===== src/rtl/btn_debouncer.sv =====
// Two-flop synchroniser plus per-channel stability counter for raw push buttons.
// Produces a clean level and single-cycle press/release pulses per channel.
module btn_debouncer #(
  parameter int NUM_BTN       = 3,
  parameter int STABLE_CYCLES = 500000,
  parameter int CNT_W         = 20,
  parameter bit ACTIVE_LOW    = 1'b0
) (
  input  logic               clk,
  input  logic               rst_n,
  input  logic [NUM_BTN-1:0] btn_raw,
  output logic [NUM_BTN-1:0] btn_level,
  output logic [NUM_BTN-1:0] btn_press,
  output logic [NUM_BTN-1:0] btn_release
);

  localparam logic [CNT_W-1:0] CNT_LAST = CNT_W'(STABLE_CYCLES - 1);
  localparam logic [CNT_W-1:0] CNT_ONE  = CNT_W'(1);

  logic [NUM_BTN-1:0] btn_in;
  logic [NUM_BTN-1:0] sync_s1;
  logic [NUM_BTN-1:0] sync_s2;
  logic [CNT_W-1:0]   cnt [NUM_BTN];

  // Polarity is folded in before the synchroniser so everything downstream sees 1 = pressed.
  assign btn_in = btn_raw ^ {NUM_BTN{ACTIVE_LOW}};

  always_ff @(posedge clk or negedge rst_n) begin
    if (!rst_n) begin
      sync_s1 <= '0;
      sync_s2 <= '0;
    end else begin
      sync_s1 <= btn_in;
      sync_s2 <= sync_s1;
    end
  end

  always_ff @(posedge clk or negedge rst_n) begin
    if (!rst_n) begin
      btn_level   <= '0;
      btn_press   <= '0;
      btn_release <= '0;
      for (int i = 0; i < NUM_BTN; i++) cnt[i] <= '0;
    end else begin
      btn_press   <= '0;
      btn_release <= '0;
      for (int i = 0; i < NUM_BTN; i++) begin
        if (sync_s2[i] == btn_level[i]) begin
          cnt[i] <= '0;
        end else if (cnt[i] == CNT_LAST) begin
          // New level has held for STABLE_CYCLES synchronised samples: accept it.
          btn_level[i]   <= sync_s2[i];
          btn_press[i]   <= sync_s2[i];
          btn_release[i] <= ~sync_s2[i];
          cnt[i]         <= '0;
        end else begin
          cnt[i] <= cnt[i] + CNT_ONE;
        end
      end
    end
  end

endmodule


===== config.mk =====
export PLATFORM = asap7
export DESIGN_NAME = btn_debouncer
export DESIGN_NICKNAME = d
export VERILOG_FILES = /design/src/rtl/btn_debouncer.sv
export SDC_FILE = /design/constraint.sdc
export NUM_CORES = 1
export LEC_CHECK = 0
export BUFFER_PORTS_ARGS = -buffer_cell BUFx2_ASAP7_75t_R
export CELL_PAD_IN_SITES_DETAIL_PLACEMENT = 2
export CELL_PAD_IN_SITES_GLOBAL_PLACEMENT = 2
export CORE_AREA = 1.5 1.5 12.9 13.1
export CORNER = WC
export DETAILED_ROUTE_END_ITERATION = 10
export DIE_AREA = 0 0 14.4 14.6
export GPL_ROUTABILITY_DRIVEN = 0
export PLACE_DENSITY = 0.92
export SYNTH_ARGS = -nofsm -noshare
export SYNTH_HDL_FRONTEND = slang
export SYNTH_SLANG_ARGS = --single-unit

===== constraint.sdc =====
# times in ps, capacitances in fF
create_clock -name clk -period 556 [get_ports clk]
set_clock_uncertainty 10 [all_clocks]
set_input_delay 111.2 -clock clk [delete_from_list [all_inputs] [get_ports clk]]
set_output_delay 111.2 -clock clk [all_outputs]
set_load 1 [all_outputs]

==> impl_metrics.ini, run 1 <==
[run_status]
status = finished clean

[synth]
seq_area_frac_synth = 0.510
syn-instance-count = 363
syn_area_per_cell_um2 = 0.154
yosys_warnings = 1
yosysUniqueCellTypes = 28
synth-seq-cells = 75
synth.cell_area_um2 = 55.8

[setup_path]
worstPathCellList = OR5x1 -> OR3x1 -> OR3x1 -> AOI221x1
crit_cells = 4
timing.rr.end = cnt[54]$_DFF_PN0_
critical_path_class = reg2reg
crit_fanout = 12
endpoint = cnt[54]$_DFF_PN0_
cpMaxStageDelayCell = OR5x1
cp_slowest_stage_delay_ps = 143
rrSetupSlack_ps = 74
cp.buffers_inverters = 0
worst_setup_path_end_kind = flop
crit_family = simple AND/OR/NAND/NOR gates
path_common_cell = OR3x1
rr_startpoint = cnt[40]$_DFF_PN0_
worstRegToRegCells = 4
worstPathArrival_ps = 536
crit_path_start = cnt[40]$_DFF_PN0_
crit_path_start_kind = flop
cp.required_ps = 610

[placement]
dpl.hpwl_um = 769
dpl_cell_area_um2 = 61.0
io_buffers = 13

[finish]
fin_nets = 452
area_growth_pct = 13.1
post-route-util = 0.490
drive_above_1_share = 0.199
postLayoutCellArea_um2 = 63.1
insertedDiodeCount = 0

[sta]
drv_slew = 0
holdWs_ps = 24.5
relSlewSlack = 0.470
worst_pin_slew_ps = 170
hold_viol = 0
setup_viol = 0
period_share = 0.866
fmax_mhz = 2080
setup-tns-final_ps = 0
rsz0062_at_grt = no
min_period_ps = 482

[route]
dr_wl_m3_um = 585
routedWlPerCell_um = 2.02
dr.max_layer_used = M5
drtAntennaViolNets = 0
route.detailed.drc = 0
drt-m2-wl_um = 426
viasPerCell = 6.74
drt_first_pass_iters = 2
wl_m4_um = 56
drt_iter0_markers = 72
vias = 3614
routed_wl_um = 1090

[pwr]
leakage_uw = 0.583
peakVddDrop_uv = 918
p_per_area_nw_per_um2 = 2810

[clock_tree]
cts_tree = built
cts.sinks = 75
cts_setup_buffers = 0
htreeDepth = 3
cts_buffers = 9
clkSlewWorstSetupHoldPaths_ps = 35
insertion_delay_ps = 93
clk_path_buf_depth = 2
root_buffer = BUFx4

[run]
drv_cap = 0

[global_routing]
grt_pass1_vias = 3612
grt_max_degree = 44
grt_overflow = 0
grt.total_usage = 0.0665
grt_first_pass_wirelength_um = 1820

[floorplanning]
dieHeight_um = 14.6
rows = 42
boundaryPins = 14
fp.dieW_um = 14.4
die-area_um2 = 210
fp.coreArea_um2 = 129
initial_core_util = 0.434

[min_path]
hp-class = in2async
[per-layer routing]
metal,vias to the layer above,GRT usage
M6,0,0
M3,115,0.145
M5,0,0.0157
M4,18,0.0184
M1,1350,-
M7,-,0
M2,2131,0.143
[worst min path at each step]
stage	slack (ps)	endpoint	startpoint
floorplan	57	sync_s2[0]$_DFF_PN0_	sync_s1[0]$_DFF_PN0_
global placement	58	sync_s2[0]$_DFF_PN0_	sync_s1[0]$_DFF_PN0_
detailed placement	58	sync_s2[2]$_DFF_PN0_	sync_s1[2]$_DFF_PN0_
CTS	3	sync_s1[0]$_DFF_PN0_	btn_raw[0]
global route	24	cnt[52]$_DFF_PN0_	rst_n
finish	24	cnt[52]$_DFF_PN0_	rst_n
[state kept, by name (all words and copies together), names as in the netlist]
name and flops:
sync_s2 3, cnt 60, sync_s1 3, btn_level 3
btn_release 3, btn_press 3
[metrics by stage]
step	power (uW)	cells	setup WS, ps
6_report	177	536	74.2
4_1_cts	178	533	75.7
2_1_floorplan	86.2	437	96.3
3_3_place_gp	89.8	517	88.5
5_1_grt	184	536	62.1
3_5_place_dp	90.1	517	81.6
[area by class of cell]
type | count | area, um2
fillers | 819 | 65.5
flip-flops and latches | 75 | 28.4
multi-input cells | 230 | 24.0
tie cells | 75 | 3.28
well taps | 84 | 2.45
clock buffers | 16 | 1.90
inverters | 38 | 1.66
repair buffers | 18 | 1.40
[cells in the mapped netlist, drive strengths merged]
| cell type | count | area, um2 |
|---|---|---|
| AND2 | 12 | 1.05 |
| OR3 | 31 | 2.71 |
| TIEHI | 1 | 0.0437 |
| AOI221 | 1 | 0.204 |
| OR2 | 12 | 1.05 |
| INV | 38 | 1.66 |
| OAI21 | 19 | 2.22 |
| AND3 | 41 | 3.59 |
| NOR2 | 7 | 0.612 |
| AOI21 | 5 | 0.583 |
| NOR3 | 6 | 0.962 |
| OR5 | 7 | 0.816 |
| AND5 | 5 | 0.583 |
| AND4 | 6 | 0.612 |
| XNOR2 | 1 | 0.160 |
| NAND3 | 1 | 0.160 |
| AO31 | 3 | 0.700 |
| NAND2 | 25 | 2.19 |
| OR4 | 14 | 1.44 |
| DFFASRHQN | 75 | 28.4 |
| OA31 | 2 | 0.437 |
| XOR2 | 10 | 1.60 |
| AO21 | 7 | 0.612 |
| OA21 | 6 | 0.612 |
| OA211 | 9 | 1.05 |
| BUF | 19 | 1.68 |
[report_power, final]
group	internal (uW)	switching, uW	total, uW
registers	73.6	2.03	75.8
logic	3.87	8.34	12.6
clock network	48.0	41.0	89.0
[worst register-to-register path, stage delays in order, from the launching register on]
cell         delay (ps)
DFFASRHQNx1         121
OR5x1               143
OR3x1                95
OR3x1                61
AOI221x1             24
[cells in the final DEF (no fill, tap or decap), drive strengths merged]
cell type,instances
OR5,7
DFFASRHQN,75
AND4,6
AND5,5
NAND3,1
AO21,7
XOR2,10
OAI21,19
OA21,6
INV,38
OR2,12
NAND2,25
AO31,3
OA211,9
AOI21,5
NOR2,7
TIEHI,75
OA31,2
AND3,41
BUF,34
OR4,14
AOI221,1
AND2,12
NOR3,6
OR3,31
XNOR2,1
[kinds of logic (layout without fill, tap and decap cells)]
kind of cell / after synthesis / after routing / share of synthesized area
AND/OR/NAND/NOR: 167 / 167 / 0.283
flip-flops: 75 / 75 / 0.510
buffers and inverters: 57 / 72 / 0.0599
AO/OA/AOI/OAI: 52 / 52 / 0.115
XOR/XNOR: 11 / 11 / 0.0316
other: 1 / 75 / 0.000784
[repair_timing]
item	CTS	global route
endpoints found under the hold margin	0	3
gates resized for setup	0	0
hold buffers	0	3
No activity file was read; power rests on OpenSTA's default activity.
==> run 2, diff against run 1 <==
Settings changed: CTS_BUF_LIST from default to BUFx16f_ASAP7_75t_R, GPL_TIMING_DRIVEN from default to 0.
==> impl_metrics.ini, run 2 (synthesized netlist as in run 1, its figures left out) <==
[floorplanning]
fp.dieW_um = 14.4
rows = 42
boundaryPins = 14
fp.coreArea_um2 = 129
initial_core_util = 0.434
die-area_um2 = 210
dieHeight_um = 14.6

[clock_tree]
clk_path_buf_depth = 2
htreeDepth = 3
root_buffer = BUFx16f
cts_buffers = 9
ctsHoldBuffers = 0
insertion_delay_ps = 68
ctsResizeCount = 0
clkSlewWorstSetupHoldPaths_ps = 17
cts.sinks = 75
cts_tree = built
cts_setup_buffers = 0

[setup_path]
cpMaxStageDelayCell = DFFASRHQNx1
cp.required_ps = 581
cp_slowest_stage_delay_ps = 115
worst_setup_path_end_kind = flop
crit_fanout = 10
worstPathCellList = OR5x1 -> BUFx2 -> OR3x1 -> BUFx2 -> NOR3x1 -> OA211x2 -> BUFx2
path_common_cell = BUFx2
crit_path_start_kind = flop
worstPathArrival_ps = 526
critical_path_class = reg2reg

[run]
drv_cap = 0

[sta]
hold_viol = 0
rsz0062_at_grt = no
setup-tns-final_ps = 0
relSlewSlack = 0.605
setup_viol = 0
min_period_ps = 501
worst_pin_slew_ps = 126
period_share = 0.900
drv_slew = 0
fmax_mhz = 2000

[finish]
largest_reg_flops = 60
area_growth_pct = 19.1
fin_nets = 468
max_flop_register = cnt
final_cell_mix = 75 x DFFASRHQNx1, 75 x TIEHIx1, 41 x AND3x1
multi_input_area_um2 = 24.0
drive_above_1_share = 0.226
nFillCells = 799
seq_area_um2 = 28.4
insertedDiodeCount = 0

[route]
dr.max_layer_used = M5
drt_iter0_markers = 102
routedWlPerCell_um = 2.01
drtAntennaViolNets = 0
drt-m2-wl_um = 429
viasPerCell = 6.74
route.detailed.drc = 0
routed_wl_um = 1110
dr_wl_m3_um = 617
drt_first_pass_iters = 4
wl_m4_um = 46
vias = 3719

[global_routing]
grt.total_usage = 0.0671
grt_max_degree = 31
grt_first_pass_wirelength_um = 1840
grt_overflow = 0
grt_pass1_vias = 3725

[min_path]
hp-class = in2reg

[pwr]
peakVddDrop_uv = 1690
p_per_area_nw_per_um2 = 3590
leakage_uw = 0.679
power_uw = 239

[placement]
io_buffers = 13
dpl.hpwl_um = 781

[run_status]
status = finished clean
[run 2: cell types whose count changed in the layout (fill, tap and decap cells not counted), sizes merged]
| cell | before | now |
|---|---|---|
| BUF | 34 | 43 |
| INV | 38 | 45 |
[run 2: cell type report]
class / count / share of cell area
flip-flops and latches: 75 / 0.428
multi-input cells: 230 / 0.361
tie cells: 75 / 0.0494
clock buffers: 9 / 0.0434
well taps: 84 / 0.0369
plain buffers: 19 / 0.0252
inverters: 38 / 0.0250
repair buffers: 15 / 0.0233
clock inverters: 7 / 0.00834
[run 2: stage by stage]
step / std cells / util / setup slack [ps] / instance area (um2) / hold WS, ps
after floorplan: 437 / - / 96.3 / 59.0 / 57.2
after global placement: 534 / 0.485 / 70.0 / 62.4 / 57.8
after detailed placement: 536 / 0.490 / 62.7 / 63.0 / 58.7
after CTS: 552 / 0.517 / 57.2 / 66.4 / 35.6
after global routing: 552 / 0.517 / 44.0 / 66.4 / 34.6
final: 552 / 0.517 / 55.5 / 66.4 / 35.0
[run 2: where the power goes]
| group | total [uW] | internal, uW | switching (uW) |
|---|---|---|---|
| clock | 148 | 91.0 | 57.4 |
| combinational | 13.5 | 4.48 | 8.53 |
| sequential | 76.6 | 74.4 | 2.06 |
[run 2: critical path, delay by kind of cell (launching register included)]
family                 cells  cell delay, ps
and+or+nand+nor            3             166
buffers and inverters      3             132
AOI/OAI and AO/OA          1              42
DFF                        1             115
[run 2: worst paths after layout]
path	startpoint	end	slack, ps	cells past startpoint
min in group asynchronous	rst_n	cnt[50]$_DFF_PN0_	45	1
worst max-delay path	cnt[0]$_DFF_PN0_	cnt[17]$_DFF_PN0_	55	7
worst max register to register	cnt[0]$_DFF_PN0_	cnt[17]$_DFF_PN0_	55	7
worst min register to register	sync_s1[1]$_DFF_PN0_	sync_s2[1]$_DFF_PN0_	53	1
max in group asynchronous	rst_n	cnt[36]$_DFF_PN0_	383	2
worst min-delay path	btn_raw[2]	sync_s1[2]$_DFF_PN0_	35	1
[run 2: layer usage]
metal	global-route usage	up-vias
M1	-	1382
M2	0.141	2202
M3	0.150	117
M4	0.0151	18
M5	0.0172	0
M6	0	0
M7	0	-
==> run 3, diff against run 2 <==
Settings changed: BUFFER_PORTS_ARGS -buffer_cell BUFx2_ASAP7_75t_R to -buffer_cell BUFx4_ASAP7_75t_R, CORE_AREA 1.5 1.5 12.9 13.1 to 1.5 1.5 12.5 12.7, DIE_AREA 0 0 14.4 14.6 to 0 0 14 14.2, PLACE_DENSITY 0.92 to 0.95.
Clock period 556 ps to 610 ps, I/O delays scaled along.
==> impl_metrics.ini, run 3 (synthesized netlist as in run 1, its figures left out) <==
[setup_path]
worstPathCellList = OR5x1 -> BUFx2 -> OR3x1 -> BUFx2 -> NOR3x1 -> OA211x2 -> BUFx2
worstPathArrival_ps = 522
crit_cells = 7
crit_path_start_kind = flop
rrSetupSlack_ps = 111
cp.required_ps = 634
worstRegToRegCells = 7
endpoint = cnt[17]$_DFF_PN0_
rr_startpoint = cnt[0]$_DFF_PN0_
path_common_cell = BUFx2
crit_fanout = 10
crit_path_start = cnt[0]$_DFF_PN0_
critical_path_class = reg2reg
timing.rr.end = cnt[17]$_DFF_PN0_
crit_family = simple AND/OR/NAND/NOR gates
worst_setup_path_end_kind = flop
cp.buffers_inverters = 3
cp_slowest_stage_delay_ps = 114
cpMaxStageDelayCell = DFFASRHQNx1

[route]
route.detailed.drc = 0
drtAntennaViolNets = 0
dr_wl_m3_um = 654
drt-m2-wl_um = 452
wl_m4_um = 57
viasPerCell = 6.92
drt_first_pass_iters = 2
routedWlPerCell_um = 2.16
vias = 3793
drt_iter0_markers = 106
routed_wl_um = 1180

[clock_tree]
cts_tree = built
ctsResizeCount = 0
cts.sinks = 75
cts_buffers = 9
cts_setup_buffers = 0
clk_path_buf_depth = 2
clkSlewWorstSetupHoldPaths_ps = 17
insertion_delay_ps = 67
root_buffer = BUFx16f
ctsHoldBuffers = 0
htreeDepth = 3

[sta]
hold_viol = 0
drv_slew = 0
worst_pin_slew_ps = 289
setup_viol = 0
holdWs_ps = 58.4
setup-tns-final_ps = 0
rsz0062_at_grt = no
min_period_ps = 499
fmax_mhz = 2010
period_share = 0.817
relSlewSlack = 0.0978

[finish]
nFillCells = 769
multi_input_area_um2 = 24.0
largest_reg_flops = 60
drive_above_1_share = 0.223
max_flop_register = cnt
post-route-util = 0.546
instances_no_fill = 548
area_growth_pct = 18.8
final_cell_mix = 75 x DFFASRHQNx1, 75 x TIEHIx1, 41 x AND3x1
insertedDiodeCount = 0
fin_nets = 466
seq_area_um2 = 28.4

[run_status]
status = finished clean

[floorplanning]
boundaryPins = 14
fp.dieW_um = 14
dieHeight_um = 14.2
initial_core_util = 0.460
fp.coreArea_um2 = 121
die-area_um2 = 199
rows = 41

[min_path]
hp-class = reg2reg

[global_routing]
grt_first_pass_wirelength_um = 1920
grt_overflow = 0
grt_max_degree = 76
grt_pass1_vias = 3719
grt.total_usage = 0.0749

[pwr]
leakage_uw = 0.688
p_per_area_nw_per_um2 = 3310
power_uw = 220
peakVddDrop_uv = 1900

[run]
drv_cap = 0

[placement]
dp_cells = 532
dpl.hpwl_um = 787
io_buffers = 13
[run 3: cell count changes in the layout (fill, tap and decap cells not counted), sizes merged]
cell | previous run | this run
BUF | 43 | 41
[run 3: per-layer routing]
layer,track usage,part of all wire
M2,0.165,0.38
M3,0.164,0.55
M7,0,0
M6,0,0
M4,0.0157,0.048
M5,0.0184,0.014
[run 3: worst register-to-register path: cells and delay by family (launching register included)]
family / cells / stage delay [ps]
AO/OA/AOI/OAI: 1 / 43
AND/OR/NAND/NOR: 3 / 168
flip-flops: 1 / 114
buffers and inverters: 3 / 133
[run 3: layout make-up]
cell class,instances,area share
Multi-Input combinational cell,230,0.362
Timing Repair Buffer,13,0.0200
Sequential cell,75,0.429
Buffer,19,0.0253
Tie cell,75,0.0495
Tap cell,82,0.0361
Clock buffer,9,0.0436
Clock inverter,7,0.00968
Inverter,38,0.0251
[run 3: worst min path at each step]
stage	start	endpoint	slack, ps	depth (start not counted)
CTS	sync_s1[2]$_DFF_PN0_	sync_s2[2]$_DFF_PN0_	59	1
floorplan	sync_s1[0]$_DFF_PN0_	sync_s2[0]$_DFF_PN0_	57	1
detailed placement	sync_s1[2]$_DFF_PN0_	sync_s2[2]$_DFF_PN0_	59	1
finish	sync_s1[2]$_DFF_PN0_	sync_s2[2]$_DFF_PN0_	58	1
global route	btn_raw[2]	sync_s1[2]$_DFF_PN0_	57	1
global placement	sync_s1[2]$_DFF_PN0_	sync_s2[2]$_DFF_PN0_	58	1
[run 3: where the power goes]
| group | total, uW | switching (uW) | internal [uW] |
|---|---|---|---|
| clock | 138 | 54.0 | 84.1 |
| sequential | 69.9 | 1.92 | 67.8 |
| combinational | 11.6 | 7.72 | 3.45 |
[run 3: per-stage QoR]
step / instance area, um2 / setup WS (ps)
after floorplan: 59.0 / 150
after global placement: 62.7 / 126
after detailed placement: 62.7 / 117
after CTS: 66.3 / 112
after global routing: 66.3 / 95.8
final: 66.3 / 111
